`config.mk`:
```
export PLATFORM = asap7
export DESIGN_NAME = tl_port_scheduler
export DESIGN_NICKNAME = d
export VERILOG_FILES = /design/src/rtl/tl_port_scheduler_pkg.sv /design/src/rtl/tl_port_watermark.sv /design/src/rtl/tl_port_scheduler.sv
export SDC_FILE = /design/constraint.sdc
export NUM_CORES = 1
export LEC_CHECK = 0
export CAP_MARGIN = 5
export CORE_UTILIZATION = 30
export CORNER = TC
export CTS_CLUSTER_DIAMETER = 25
export CTS_CLUSTER_SIZE = 12
export DETAILED_ROUTE_END_ITERATION = 12
export DONT_BUFFER_PORTS = 1
export RECOVER_POWER = 50
export SLEW_MARGIN = 20
export SYNTH_ARGS = -nofsm -noshare
export SYNTH_HDL_FRONTEND = slang
export SYNTH_SLANG_ARGS = --single-unit
```
`constraint.sdc`:
```
# times in ps, capacitances in fF
create_clock -name clk -period 380 [get_ports clk]
set_input_delay 38 -clock clk [delete_from_list [all_inputs] [get_ports clk]]
set_output_delay 38 -clock clk [all_outputs]
set_load 10 [all_outputs]
```
`src/rtl/tl_port_scheduler_pkg.sv`:
```
// Shared constants for the transaction-layer port scheduler: FSM encodings,
// default widths and the location of the destination field in a word.
package tl_pkg;

    localparam int TL_DATA_W    = 12;
    localparam int TL_OCC_W     = 4;
    localparam int TL_TH_W      = 3;
    localparam int TL_CNT_W     = 5;
    localparam int TL_NUM_PORTS = 4;
    localparam int TL_DEF_ALTO  = 6;
    localparam int TL_DEF_BAJO  = 1;

    // Destination occupies the top TL_DEST_W bits of each word.
    localparam int TL_DEST_W    = 2;

    localparam logic [1:0] ST_RESET  = 2'd0;
    localparam logic [1:0] ST_INIT   = 2'd1;
    localparam logic [1:0] ST_IDLE   = 2'd2;
    localparam logic [1:0] ST_ACTIVE = 2'd3;

endpackage

```
`src/rtl/tl_port_watermark.sv`:
```
// One port's backpressure tracker: effective occupancy (FIFO level plus the
// push still in flight) against the high/low thresholds, with hysteresis.
module tl_port_watermark
    import tl_pkg::*;
#(
    parameter int OCC_W = TL_OCC_W,
    parameter int TH_W  = TL_TH_W
) (
    input  logic             clk,
    input  logic             reset,
    input  logic [OCC_W-1:0] occ,
    input  logic             pushing,
    input  logic [TH_W-1:0]  alto,
    input  logic [TH_W-1:0]  bajo,
    output logic             at_high,
    output logic             blocked
);

    localparam int CW = (OCC_W + 1 > TH_W) ? OCC_W + 1 : TH_W;

    logic [OCC_W:0] eocc;
    logic [CW-1:0]  eocc_w, alto_w, bajo_w;
    logic           at_low;

    assign eocc    = {1'b0, occ} + {{OCC_W{1'b0}}, pushing};
    assign eocc_w  = CW'(eocc);
    assign alto_w  = CW'(alto);
    assign bajo_w  = CW'(bajo);
    assign at_high = (eocc_w >= alto_w);
    assign at_low  = (eocc_w <= bajo_w);

    // Between the two marks the previous decision is kept.
    always_ff @(posedge clk or posedge reset) begin
        if (reset)        blocked <= 1'b0;
        else if (at_high) blocked <= 1'b1;
        else if (at_low)  blocked <= 1'b0;
    end

endmodule

```
`src/rtl/tl_port_scheduler.sv`:
```
// Pops words from the show-ahead input FIFO and steers each to one of four
// port FIFOs by its dest field, with watermark backpressure and push counters.
module tl_port_scheduler
    import tl_pkg::*;
#(
    parameter int DATA_W   = TL_DATA_W,
    parameter int OCC_W    = TL_OCC_W,
    parameter int TH_W     = TL_TH_W,
    parameter int CNT_W    = TL_CNT_W,
    parameter int DEF_ALTO = TL_DEF_ALTO,
    parameter int DEF_BAJO = TL_DEF_BAJO
) (
    input  logic                              clk,
    input  logic                              reset,
    input  logic                              init,
    input  logic [TH_W-1:0]                   Umbral_alto,
    input  logic [TH_W-1:0]                   Umbral_bajo,
    input  logic                              in_empty,
    input  logic [DATA_W-1:0]                 in_data,
    output logic                              in_pop,
    input  logic [TL_NUM_PORTS*OCC_W-1:0]     occ,
    output logic [TL_NUM_PORTS-1:0]           out_push,
    output logic [DATA_W-1:0]                 out_data,
    input  logic                              req,
    input  logic [2:0]                        idx,
    output logic [CNT_W-1:0]                  counterOut,
    output logic                              counterValid,
    output logic [1:0]                        state_o
);

    localparam int NP = TL_NUM_PORTS;

    logic [1:0]                  state, state_nxt;
    logic [TH_W-1:0]             alto, bajo;
    logic [NP-1:0][OCC_W-1:0]    occ_p;
    logic [NP-1:0]               at_high, blocked;
    logic [NP-1:0][CNT_W-1:0]    cnt;
    logic [TL_DEST_W-1:0]        dest;

    assign occ_p   = occ;
    assign dest    = in_data[DATA_W-1 -: TL_DEST_W];
    assign state_o = state;

    // Head-of-line: a stalled head holds every port; the same-cycle crossing
    // term stops the pop that would overshoot before blocked can register.
    assign in_pop = (state == ST_ACTIVE) && !in_empty &&
                    !blocked[dest] && !at_high[dest];

    for (genvar g = 0; g < NP; g++) begin : g_wm
        tl_port_watermark #(
            .OCC_W (OCC_W),
            .TH_W  (TH_W)
        ) u_wm (
            .clk     (clk),
            .reset   (reset),
            .occ     (occ_p[g]),
            .pushing (out_push[g]),
            .alto    (alto),
            .bajo    (bajo),
            .at_high (at_high[g]),
            .blocked (blocked[g])
        );
    end

    always_comb begin
        state_nxt = state;
        case (state)
            ST_RESET:  state_nxt = ST_RESET;
            ST_INIT:   state_nxt = ST_IDLE;
            ST_IDLE:   if (!in_empty) state_nxt = ST_ACTIVE;
            ST_ACTIVE: if (in_empty)  state_nxt = ST_IDLE;
        endcase
        if (init) state_nxt = ST_INIT;
    end

    always_ff @(posedge clk or posedge reset) begin
        if (reset) state <= ST_RESET;
        else       state <= state_nxt;
    end

    // Low mark is forced strictly below the high mark so hysteresis never inverts.
    always_ff @(posedge clk or posedge reset) begin
        if (reset) begin
            alto <= TH_W'(DEF_ALTO);
            bajo <= TH_W'(DEF_BAJO);
        end else if (init) begin
            alto <= Umbral_alto;
            if (Umbral_bajo < Umbral_alto) bajo <= Umbral_bajo;
            else if (Umbral_alto == '0)    bajo <= '0;
            else                           bajo <= Umbral_alto - 1'b1;
        end
    end

    always_ff @(posedge clk or posedge reset) begin
        if (reset) begin
            out_push <= '0;
            out_data <= '0;
        end else begin
            out_push <= '0;
            if (in_pop) begin
                out_push[dest] <= 1'b1;
                out_data       <= in_data;
            end
        end
    end

    always_ff @(posedge clk or posedge reset) begin
        if (reset) begin
            cnt <= '0;
        end else begin
            for (int p = 0; p < NP; p++)
                if (out_push[p]) cnt[p] <= cnt[p] + 1'b1;
        end
    end

    // Reads sample the counter before this edge's increment lands.
    always_ff @(posedge clk or posedge reset) begin
        if (reset) begin
            counterValid <= 1'b0;
            counterOut   <= '0;
        end else begin
            counterValid <= req;
            if (req) counterOut <= idx[2] ? '0 : cnt[idx[1:0]];
        end
    end

endmodule

```
Word-level counts from Yosys, hierarchy flattened

Cells that the tools add are included.

Register bits after elaboration: 54
Bits in latches: 0
Bits in writable memories: 0
Bits in read-only memories: 0
Bits of input ports: 42
Output and inout port bits: 25
Word-level logic and storage cells: 79
Memories kept: 0

$add $sub $neg: 9
Multipliers: 0
Div/mod/pow operators: 0
Order comparisons: 12
Eq/ne operators: 5
Shifts and indexed selects: 0
Multiplexer cells: 24
Bitwise operators: 0
Reduce and logical (&&, ||, !) cells: 14

Operators by type and width:

| cell                  | count |
|---|---|
| $add A4 B1 Y5         | 4 |
| $add A5 B1 Y5 const B | 4 |
| $ge A5 B3 Y1          | 4 |
| $le A5 B3 Y1          | 4 |
| $mux W1               | 11 |
| $bmux W5 S2           | 1 |
| $mux W5               | 2 |
| $pmux W2 S4           | 1 |
| $reduce_bool A2 Y1    | 4 |
| $lt A2 B3 Y1 const B  | 2 |
| $mux W2               | 3 |
| $mux W3               | 2 |
| $ne A3 B3 Y1 const B  | 2 |
| $bmux W1 S2           | 2 |
| $eq A2 B2 Y1 const B  | 2 |
| $logic_and A1 B1 Y1   | 4 |
| $mux W4               | 1 |
| $logic_not A1 Y1      | 3 |
| $logic_not A3 Y1      | 1 |
| $lt A3 B3 Y1          | 1 |
| $sub A3 B1 Y3 const B | 1 |
| $demux W1 S2          | 1 |
| $eq A2 B1 Y1 const B  | 1 |
| $ge A2 B1 Y1 const B  | 1 |
| 2 further kinds       | 2 |

Longest topological paths before layout

Gate-level depths: netlist of run 1.

Word-level depth: 7
Mapped depth: 9
Mapped depth without buffers: 6

Cells and area by module

A second synthesis of run 1 with hierarchy kept.

Cells, all modules: 360
Area, all modules: 48.304 um2

By module, submodules not included:

| module            | times used | cells an instance | area each (um2) | seq. area each (um2) |
|---|---|---|---|---|
| tl_port_scheduler | 1          | 232               | 35.356          | 18.954 |
| tl_port_watermark | 4          | 32                | 3.237           | 0.379 |

Worst setup path before layout of run 1

No wires, ideal clock.

Path kind: register to output
Start: reg out_push[0]
End: out in_pop
Arrival time: 310.8 ps
Required time: 342.0 ps
Path slack: 31.2 ps
Cell stages (with the launch flop): 8
Path buffers: 1
Cell sequence: DFFASRHQNx1 -> INVx2 -> OA211x2 -> OAI21x1 -> AOI211x1 -> BUFx3 -> OR3x2 -> OA21x2

Word-level cells in the longest chain between the ends: 6

Ends and longest elaborated chain:

| what                              | RTL line                 | RTL |
|---|---|---|
| from (decl)                       | tl_port_scheduler.sv:22  | `output logic [TL_NUM_PORTS-1:0] out_push,` |
| from (signal assigned)            | tl_port_scheduler.sv:96  | `out_push <= '0;` |
| from (signal assigned)            | tl_port_scheduler.sv:99  | `out_push <= '0;` |
| from (signal, indexed assignment) | tl_port_scheduler.sv:101 | `out_push[dest] <= 1'b1;` |
| $add A4 B1 Y5                     | tl_port_watermark.sv:25  | `assign eocc = {1'b0, occ} + {{OCC_W{1'b0}}, pushing};` |
| $ge A5 B3 Y1                      | tl_port_watermark.sv:29  | `assign at_high = (eocc_w >= alto_w);` |
| $bmux W1 S2                       | tl_port_scheduler.sv:47  | `!blocked[dest] && !at_high[dest];` |
| $mux W1 (not written as such)     | tl_port_scheduler.sv:47  |  |
| $logic_not A1 Y1                  | tl_port_scheduler.sv:47  |  |
| $logic_and A1 B1 Y1               | tl_port_scheduler.sv:47  |  |
| to (decl)                         | tl_port_scheduler.sv:20  | `output logic in_pop,` |

No other way between the ends. The select of a mux whose other input is x is not followed.

Worst setup path in the final report of run 1

Start: reg alto[1]
End: out in_pop

Word-level cells in the longest chain between the ends: 5
Elaborated cells between the ends (all ways): 8
Those cells by class: order compare (4); mux (2); reduce/logical (2)

Ends and longest elaborated chain:

| what                            | RTL line                | RTL |
|---|---|---|
| from (decl)                     | tl_port_scheduler.sv:34 | `logic [TH_W-1:0] alto, bajo;` |
| from (signal assigned)          | tl_port_scheduler.sv:84 | `alto <= TH_W'(DEF_ALTO);` |
| from (signal assigned)          | tl_port_scheduler.sv:87 | `alto <= Umbral_alto;` |
| $ge A5 B3 Y1                    | tl_port_watermark.sv:29 |  |
| $bmux W1 S2 *                   | tl_port_scheduler.sv:47 |  |
| $mux W1 (not written as such) * | tl_port_scheduler.sv:47 |  |
| $logic_not A1 Y1 *              | tl_port_scheduler.sv:47 |  |
| $logic_and A1 B1 Y1 *           | tl_port_scheduler.sv:47 |  |

Mark *: on every way between the ends. The rest lies on a longest branch, timed or not. The select of a mux whose other input is x is not followed.

==> reports/metrics.csv, run 1 <==
metric,value,unit
Synth area leaders,"DFFASRHQNx1 (35%), AO21x1 (6.6%), AO31x2 (4.3%), OR4x1 (4.1%), OR2x2 (3.8%)",
Synth top area share,34.5,%
Critical Path Sink Type,output port,
Die Height,16.1,um
max incr delay on CP,74,ps
DR WL/cell,2.14,um
Post-DP HPWL,957,um
list of most frequent post-synthesis cells,"DFFASRHQNx1 (54), INVx1 (50), AO21x1 (45)",
M2 Wirelength,477,um
router iterations before antenna repair,4,
number of clock sinks,54,
worst hold path class,input port to flip-flop,
pin count of the biggest net entering global routing,37,
final non-filler cell total,618,
Worst-path clk slew,39,ps
Critical Path RT,342,ps
Fin Setup TNS,-2.10,ps
gpl congestion,0.552,
achievable frequency,2.62,GHz
Via density,6.99,
vias in the first global route,4123,
Die Wd,16.1,um
"Slew Viols, Final",9,
post-route ant nets,0,
family with the most delay on the worst path,compound AO/OA/AOI/OAI gates,
antenna fix cells,0,
Max Cap Viol,0,
Max VDD drop,1740,uV
Crit Path Category,flip-flop to output port,
M3 wire length,631,um
yosys warns,1,
min cycle time layout,382,ps
FP Rows,51,
Longest Clk Path Bufs,2,
synthesized cell area,59.3,sq um
Final Hold Fails,0,
Filler cells,902,
PwrDens,4910,nW/um^2
worst-path cell chain,BUFx6f > OR2x2 > AO22x1 > OA211x2 > AOI211x1 > OR3x2 > OA21x2,
"count leader, synth",DFFASRHQNx1,
DIE AREA,258,sq um
CTS HTree Levels,2,
Worst Slack Setup Final,-2.10,ps
GRT Resource Usage Total,6.18,%
Worst Reg2Reg Path Length in Cells,9,
Area Growth Syn to Fin,12.3,%
Worst-Margin Slew,321,ps
Yosys reg bits,54,
status,"complete, but fails checks",
layout net count,557,
top layer in use,M5,
Vias,4321,
Residual DRC,0,
worst skew pair latency,62,ps
ys async rst share,100,%
CP Buf/Inv Count,1,
global route total overflow,0,
Netlist cell types,42,
cell accounting for the most synthesized area,DFFASRHQNx1,
Post-Syn Area per Cell,0.135,sq um
Slowest cell on crit path,DFFASRHQNx1,
share of cells above drive strength 1,33.9,%
violated checks,"slew limit, setup timing",
worst-path fanout max,6,
Slew headroom,-0.164,%
Initial Utilization,30.8,%
hold depth,3,
static leakage,46.2,nW
Num CTS Buffers,5,
drt total wl,1320,um
routed wl M4,125,um
first-pass GRT wire length,2080,um
unrepaired setup endpoints after global routing,true,
Stages on worst setup path,7,
clk_skew,4.53,ps
CTS tree,built,
crit share post-route,101,%
DRT iter0 DRCs,125,
PortBufs,0,
"Power, Total",0.327,mW
final setup fails,1,
CP arrival,344,ps
Synth Instances,439,
I/O Pins,67,
root buffer cell,BUFx4,
sequential share of the synthesized area,34.5,%
Inst Count DP,568,
top_reg_cell synth,DFFASRHQNx1,
crit path launch type,flip-flop,
Core ar.,193,sq um
path summary, 6_finish.rpt:
check	start	endpoint	slack [ps]
worst max-delay path	alto[1]$_DFFE_PP1P_	in_pop	-2
worst min-delay path	idx[1]	counterOut[0]$_DFFE_PP0P_	3
worst max register to register	alto[1]$_DFFE_PP1P_	out_data[5]$_DFFE_PP0P_	20
worst min register to register	g_wm[2].u_wm.blocked$_DFFE_PP0P_	g_wm[2].u_wm.blocked$_DFFE_PP0P_	70
max in group asynchronous	reset	cnt[1]$_DFFE_PP0P_	176
min in group asynchronous	reset	counterOut[2]$_DFFE_PP0P_	50
layout by cell type, fill, tap and decap left out, types with 12 or more instances in the layout:
cell type / instances
OR5x1: 12
OA21x2: 12
XOR2x2: 12
OR4x1: 24
NAND2x1: 23
BUFx3: 17
INVx1: 50
BUFx2: 37
OR2x2: 26
OR3x1: 16
DFFASRHQNx1: 54
TIEHIx1: 54
AND2x2: 14
AO21x1: 45
cell families after synthesis:
group | Yosys count | share of synthesized area [%]
and+or+nand+nor | 146 | 23.6
AOI/OAI and AO/OA | 117 | 24.9
buffers and inverters | 95 | 10.3
DFF | 54 | 34.5
xor gates and xnor gates | 16 | 4.33
adders and majority gates | 10 | 2.21
other | 1 | 0.0738
where the power goes:
| part | leakage (nW) | switching, mW | internal (mW) | total, mW |
|---|---|---|---|---|
| combinational | 36.9 | 0.0566 | 0.0505 | 0.107 |
| sequential | 8.29 | 0.00889 | 0.116 | 0.125 |
| clock | 1.05 | 0.0644 | 0.0303 | 0.0947 |
stage by stage:
stage | hold WS, ps | utilization (%) | instance area [sq um] | worst slack, ps
after floorplan | 27.6 | - | 61.6 | 31.2
after global placement | 28.0 | 32.3 | 62.3 | 39.8
after detailed placement | 28.0 | 32.3 | 62.3 | 33.3
after CTS | 0.539 | 34.5 | 66.4 | -3.54
after global routing | 0.650 | 34.6 | 66.6 | -13.8
final | 2.74 | 34.6 | 66.6 | -2.10
timing repair:
action	4_1_cts	5_1_grt
gates cloned	1	0
hold endpoints to repair	52	3
hold buffers	30	2
pin swaps	3	2
setup buffers	8	1
gates resized for setup	2	0
setup endpoints to repair	1	1
sequential cells by signal (all words and copies together), names as in the netlist:
register           count
out_data              12
state_o                2
g_wm.u_wm.blocked      4
bajo                   3
counterOut             5
alto                   3
out_push               4
counterValid           1
cnt                   20
routing by layer:
metal  up-vias  global-route usage [%]
M4          55                    2.71
M5           0                    2.83
M3         222                    12.3
M6           0                       0
M7           -                       0
M1        1652                       -
M2        2392                    12.4
worst register-to-register path, stage delays in order (launching register included):
cell and delay [ps]:
DFFASRHQNx1 76, BUFx6f 31, OR2x2 25, AO22x1 24
OA211x2 39, AOI211x1 21, BUFx3 22, BUFx3 34
OR5x1 35, AND5x1 39
cell type report:
class / count / area (sq um) / area share (%)
Multi-Input combinational cell: 289 / 32.6 / 49.0
Clock inverter: 3 / 0.569 / 0.854
Tap cell: 102 / 2.97 / 4.47
Timing Repair Buffer: 56 / 4.48 / 6.73
Inverter: 55 / 2.55 / 3.83
Sequential cell: 54 / 20.5 / 30.8
Clock buffer: 5 / 0.510 / 0.767
Tie cell: 54 / 2.36 / 3.55
No activity file was read; power rests on OpenSTA's default activity.
==> inputs of run 2 (changes only) <==
==> constraint.sdc (replaced) <==
# times in ps, capacitances in fF
create_clock -name clk -period 380 [get_ports clk]
set_input_delay 114 -clock clk [delete_from_list [all_inputs] [get_ports clk]]
set_output_delay 114 -clock clk [all_outputs]
set_load 10 [all_outputs]
==> run 2 against run 1 <==
Compared with the run above:
- sequential share of layout area rose by 0.44 points
- register-to-register slack about the same
- critical path type unchanged
- total power down 0.73%
- die area unchanged
- first-iteration DRC count fell by 22%
- flip-flop and latch count unchanged
- clock power up 0.7%
- sequential power about the same
- worst setup slack worse by 71 ps
- the flow finishes with violations (setup timing)
- wire length decreased by 1.3%
- worst hold slack better by 25 ps
- design area shrank 1.4%
==> reports/metrics.csv, run 2 (synthesis gave the netlist of run 1 again) <==
metric,value,unit,change
Worst-Margin Slew,273,ps,was 321 ps
violated checks,setup timing,,"was slew limit, setup timing"
router iterations before antenna repair,4,,unchanged
drt total wl,1310,um,was 1320 um
Final Hold Fails,0,,unchanged
share of cells above drive strength 1,32.3,%,was 33.9%
DIE AREA,258,sq um,unchanged
Crit Path Category,flip-flop to output port,,unchanged
I/O Pins,67,,unchanged
CP arrival,339,ps,was 344 ps
Vias,4235,,"was 4,321"
worst hold path class,input port to flip-flop,,unchanged
pin count of the biggest net entering global routing,36,,was 37
clock power share,29.4,%,was 29.0%
Via density,7.06,,was 6.99
DR WL/cell,2.18,um,was 2.14 um
first-pass GRT wire length,2040,um,was 2080 um
Worst-path clk slew,35,ps,was 39 ps
M3 wire length,619,um,was 631 um
"Slew Viols, Final",0,,was 9
Die Wd,16.1,um,unchanged
worst skew pair latency,63,ps,was 62 ps
FP Rows,51,,unchanged
Initial Utilization,30.8,%,unchanged
Worst Slack Setup Final,-72.9,ps,was -2.10 ps
final non-filler cell total,600,,was 618
achievable frequency,2.21,GHz,was 2.62 GHz
crit path launch type,flip-flop,,unchanged
hold depth,0,,was 3
Max VDD drop,1880,uV,was 1740 uV
gpl congestion,0.541,,was 0.552
Critical Path RT,266,ps,was 342 ps
Fin Hold WS,27.7,ps,was 2.74 ps
M2 Wirelength,469,um,was 477 um
Critical Path Sink Type,output port,,unchanged
max reg flops,20,,unchanged
largest registers,"cnt (20), out_data (12), counterOut (5)",,unchanged
worst-path cell chain,BUFx3 > BUFx3 > OR5x1 > AO32x1 > AOI21x1 > OA21x2,,was BUFx6f > OR2x2 > AO22x1 > OA211x2 > AOI211x1 > OR3x2 > OA21x2
layout net count,539,,was 557
final core occ,34.1,%,was 34.6%
post-route ant nets,0,,unchanged
number of clock sinks,54,,unchanged
DRT iter0 DRCs,98,,was 125
Inst Count DP,587,,was 568
routed wl M4,141,um,was 125 um
Int Power,0.195,mW,was 0.197 mW
placed instance area,64.1,sq um,was 62.3 sq um
GRT Resource Usage Total,6.13,%,was 6.18%
status,"complete, but fails checks",,unchanged
combinational power share,32.2,%,was 32.8%
CTS tree,built,,unchanged
most frequent cells in the layout,"DFFASRHQNx1 (54), TIEHIx1 (54), INVx1 (46)",,"was DFFASRHQNx1 (54), TIEHIx1 (54), INVx1 (50)"
Fin Setup TNS,-72.9,ps,was -2.10 ps
Max Cap Viol,0,,unchanged
worst-path fanout max,6,,unchanged
PortBufs,0,,unchanged
max incr delay on CP,72,ps,was 74 ps
Area Growth Syn to Fin,10.7,%,was 12.3%
CTS HTree Levels,2,,unchanged
vias in the first global route,4065,,"was 4,123"
PwrDens,4940,nW/um^2,was 4910 nW/um^2
largest register by flop count,cnt,,unchanged
Slew headroom,14.6,%,was -0.164%
switching power total,0.129,mW,was 0.130 mW
Residual DRC,0,,unchanged
unrepaired setup endpoints after global routing,true,,unchanged
clk_skew,4.27,ps,was 4.53 ps
Net Sw Frac,39.9,%,was 39.8%
"Power, Total",0.324,mW,was 0.327 mW
Post-DP HPWL,970,um,was 957 um
Longest Clk Path Bufs,2,,unchanged
global route total overflow,0,,unchanged
final setup fails,1,,unchanged
antenna fix cells,0,,unchanged
root buffer cell,BUFx4,,unchanged
Die Height,16.1,um,unchanged
Flop pwr share,38.4,%,was 38.2%
Worst Reg2Reg Path Length in Cells,7,,was 9
post-route cell area,65.6,sq um,was 66.6 sq um
Num CTS Buffers,5,,unchanged
Hold Buf Count CTS,0,,was 30
static leakage,45.5,nW,was 46.2 nW
min cycle time layout,453,ps,was 382 ps
dpl ws,-23.6,ps,was 33.3 ps
Core ar.,193,sq um,unchanged
Crit path top cell by count,BUFx3,,
crit share post-route,119,%,was 101%
Slowest cell on crit path,DFFASRHQNx1,,unchanged
[run 2: cell count changes in the layout (fill, tap and decap cells not counted), sizes merged]
cell and delta:
BUF -18, CKINVDC +1, INV -1
[run 2: per-layer routing]
layer / track usage, % / share of wire, %
M2: 12.8 / 36
M3: 11.9 / 47
M4: 2.87 / 11
M5: 2.50 / 5.9
M6: 0 / 0
M7: 0 / 0
[run 2: path summary, 6_finish.rpt]
check,startpoint,endpoint,slack (ps)
min in group asynchronous,reset,out_data[0]$_DFFE_PP0P_,100
max in group asynchronous,reset,cnt[15]$_DFFE_PP0P_,139
hold reg to reg,state_o[1]$_DFFE_PP0P_,state_o[0]$_DFFE_PP0P_,59
setup / recovery,alto[1]$_DFFE_PP1P_,in_pop,-73
hold / removal,req,counterValid$_DFF_PP0_,28
setup reg to reg,alto[1]$_DFFE_PP1P_,out_data[4]$_DFFE_PP0P_,21
[run 2: layout make-up]
type                    instances  area [sq um]
tie cells                      54          2.36
clock buffers                   5         0.510
fillers                       897           127
repair buffers                 38          3.31
flip-flops and latches         54          20.5
inverters                      55          2.61
well taps                     102          2.97
clock inverters                 3         0.744
multi-input cells             289          32.6
[run 2: power groups by stage]
stage	registers [mW]	clock network [mW]	logic, mW
2_1_floorplan	0.126	0	0.102
3_3_place_gp	0.128	0	0.102
3_5_place_dp	0.129	0	0.103
4_1_cts	0.125	0.0975	0.104
5_1_grt	0.125	0.103	0.109
6_report	0.125	0.0954	0.104
[run 2: critical path: cells and delay by family (launching register included)]
kind / cells / cell delay [ps]
AOI/OAI and AO/OA: 3 / 104
DFF: 1 / 72
buffers and inverters: 2 / 55
and+or+nand+nor: 1 / 40
[run 2: timing repair]
item / in CTS / in global routing
pin swaps: 4 / 2
gates resized for setup: 1 / 0
gates cloned: 1 / 0
setup endpoints to repair: 1 / 1
setup buffers: 3 / 1
==> inputs of run 3 (changes only) <==
--- a/config.mk
+++ b/config.mk
@@ -6,7 +6,7 @@
 export NUM_CORES = 1
 export LEC_CHECK = 0
 export CAP_MARGIN = 5
-export CORE_UTILIZATION = 30
+export CORE_UTILIZATION = 38
 export CORNER = TC
 export CTS_CLUSTER_DIAMETER = 25
 export CTS_CLUSTER_SIZE = 12
==> run 3 against run 2 <==
Compared with the run above:
- the run still ends with setup timing unresolved
- critical path depth is 1 higher
- cell count is 1.0% lower
- largest cell class unchanged
- register-to-register slack worse by 9 ps
- clock power is 2% lower
- total power hardly changed
- critical endpoint unchanged
==> reports/metrics.csv, run 3 (synthesis gave the netlist of run 1 again) <==
metric,value,unit,change
Initial Utilization,39.3,%,was 30.8%
worst hold path class,input port to flip-flop,,unchanged
vias in the first global route,4034,,"was 4,065"
CP arrival,338,ps,was 339 ps
final setup fails,1,,unchanged
first-pass GRT wire length,1990,um,was 2040 um
Area Growth Syn to Fin,10.9,%,was 10.7%
largest registers,"cnt (20), out_data (12), counterOut (5)",,unchanged
Critical Path Sink Type,output port,,unchanged
antenna fix cells,0,,unchanged
Die Height,14.5,um,was 16.1 um
Num CTS Buffers,5,,unchanged
most frequent cells in the layout,"DFFASRHQNx1 (54), TIEHIx1 (54), INVx1 (46)",,unchanged
router iterations before antenna repair,4,,unchanged
violated checks,setup timing,,unchanged
achievable frequency,2.21,GHz,about the same
Die Wd,14.5,um,was 16.1 um
number of clock sinks,54,,unchanged
Worst-Margin Slew,291,ps,was 273 ps
Max Cap Viol,0,,unchanged
drt total wl,1240,um,was 1310 um
Final Hold Fails,0,,unchanged
min cycle time layout,452,ps,was 453 ps
Max VDD drop,1610,uV,was 1880 uV
Slew headroom,9.13,%,was 14.6%
static leakage,47.0,nW,was 45.5 nW
gpl congestion,0.545,,was 0.541
Critical Path RT,266,ps,about the same
pin count of the biggest net entering global routing,36,,unchanged
status,"complete, but fails checks",,unchanged
share of cells above drive strength 1,33.1,%,was 32.3%
placed instance area,64.0,sq um,was 64.1 sq um
DRT iter0 DRCs,72,,was 98
Worst-path clk slew,35,ps,about the same
DIE AREA,210,sq um,was 258 sq um
PortBufs,0,,unchanged
post-route ant nets,0,,unchanged
worst skew pair latency,64,ps,was 63 ps
layout net count,545,,was 539
Longest Clk Path Bufs,2,,unchanged
GRT Resource Usage Total,7.32,%,was 6.13%
Residual DRC,0,,unchanged
largest register by flop count,cnt,,unchanged
max reg flops,20,,unchanged
dpl ws,-23.2,ps,was -23.6 ps
Vias,4247,,"was 4,235"
FP Rows,45,,was 51
global route total overflow,0,,unchanged
Via density,7.15,,was 7.06
crit path launch type,flip-flop,,unchanged
I/O Pins,67,,unchanged
"Slew Viols, Final",0,,unchanged
CTS tree,built,,unchanged
final core occ,43.6,%,was 34.1%
worst-path fanout max,7,,was 6
CTS HTree Levels,2,,unchanged
clk_skew,5.82,ps,was 4.27 ps
root buffer cell,BUFx4,,unchanged
Crit Path Category,flip-flop to output port,,unchanged
Worst Slack Setup Final,-72.5,ps,was -72.9 ps
DR WL/cell,2.09,um,was 2.18 um
crit share post-route,119,%,about the same
post-route cell area,65.8,sq um,was 65.6 sq um
unrepaired setup endpoints after global routing,true,,unchanged
Post-DP HPWL,925,um,was 970 um
PwrDens,4930,nW/um^2,was 4940 nW/um^2
Core ar.,151,sq um,was 193 sq um
"Power, Total",0.324,mW,about the same
## run 3: cell types whose count changed in the layout (fill, tap and decap cells not counted), sizes merged
cell,before,now
BUF,43,49
CKINVDC,2,1
INV,56,57
## run 3: what timing repair did
item | 4_1_cts | 5_1_grt
setup endpoints to repair | 1 | 5
hold buffers | 0 | 0
gates cloned | 1 | 0
setup buffers | 5 | 3
resized for setup | 0 | 2
pin swaps | 5 | 0
## run 3: path summary, 6_finish.rpt
| check | from | to | slack [ps] | depth (start not counted) |
|---|---|---|---|---|
| max | alto[1]$_DFFE_PP1P_ | in_pop | -72 | 7 |
| max in group asynchronous | reset | state_o[1]$_DFFE_PP0P_ | 131 | 2 |
| min | req | counterValid$_DFF_PP0_ | 28 | 0 |
| min in group asynchronous | reset | cnt[2]$_DFFE_PP0P_ | 103 | 1 |
| min reg2reg | state_o[1]$_DFFE_PP0P_ | state_o[0]$_DFFE_PP0P_ | 59 | 1 |
| max reg2reg | alto[1]$_DFFE_PP1P_ | out_data[5]$_DFFE_PP0P_ | 12 | 8 |
## run 3: per-stage QoR
stage	std cells	hold WS (ps)	TNS, ps
after floorplan	492	57.9	-77.1
after global placement	577	59.6	-22.0
after detailed placement	577	60.8	-23.2
after CTS	591	27.1	-74.5
after global routing	594	22.7	-88.0
final	594	28.1	-72.5
## run 3: per-layer routing
layer  wire length (um)  share of wire, %  vias up  track usage [%]
M7                    0                 0        -                0
M6                    0                 0        0                0
M5                   71               5.7        0             2.71
M4                  117               9.4       47             2.87
M3                  570                46      239             14.1
M2                  481                39     2333             16.2
M1                    -                 -     1628                -
## run 3: final cells by class
class / instances / area, sq um
Clock buffer: 5 / 0.510
Clock inverter: 3 / 0.569
Fill cell: 795 / 85.1
Inverter: 55 / 2.61
Multi-Input combinational cell: 289 / 32.6
Sequential cell: 54 / 20.5
Tap cell: 90 / 2.62
Tie cell: 54 / 2.36
Timing Repair Buffer: 44 / 3.97
## run 3: worst max-delay path: stages, from the launching register on
cell	delay, ps
DFFASRHQNx1	73
BUFx6f	29
AOI211x1	20
OAI21x1	14
OA211x2	30
AOI211x1	21
OR3x2	40
OA21x2	43
## run 3: power breakdown
part | leakage (nW) | internal, mW | switching [mW] | total, mW
Sequential | 8.29 | 0.116 | 0.00880 | 0.125
Combinational | 37.6 | 0.0504 | 0.0552 | 0.106
Clock | 1.05 | 0.0303 | 0.0635 | 0.0938
Total | 47.0 | 0.197 | 0.127 | 0.324
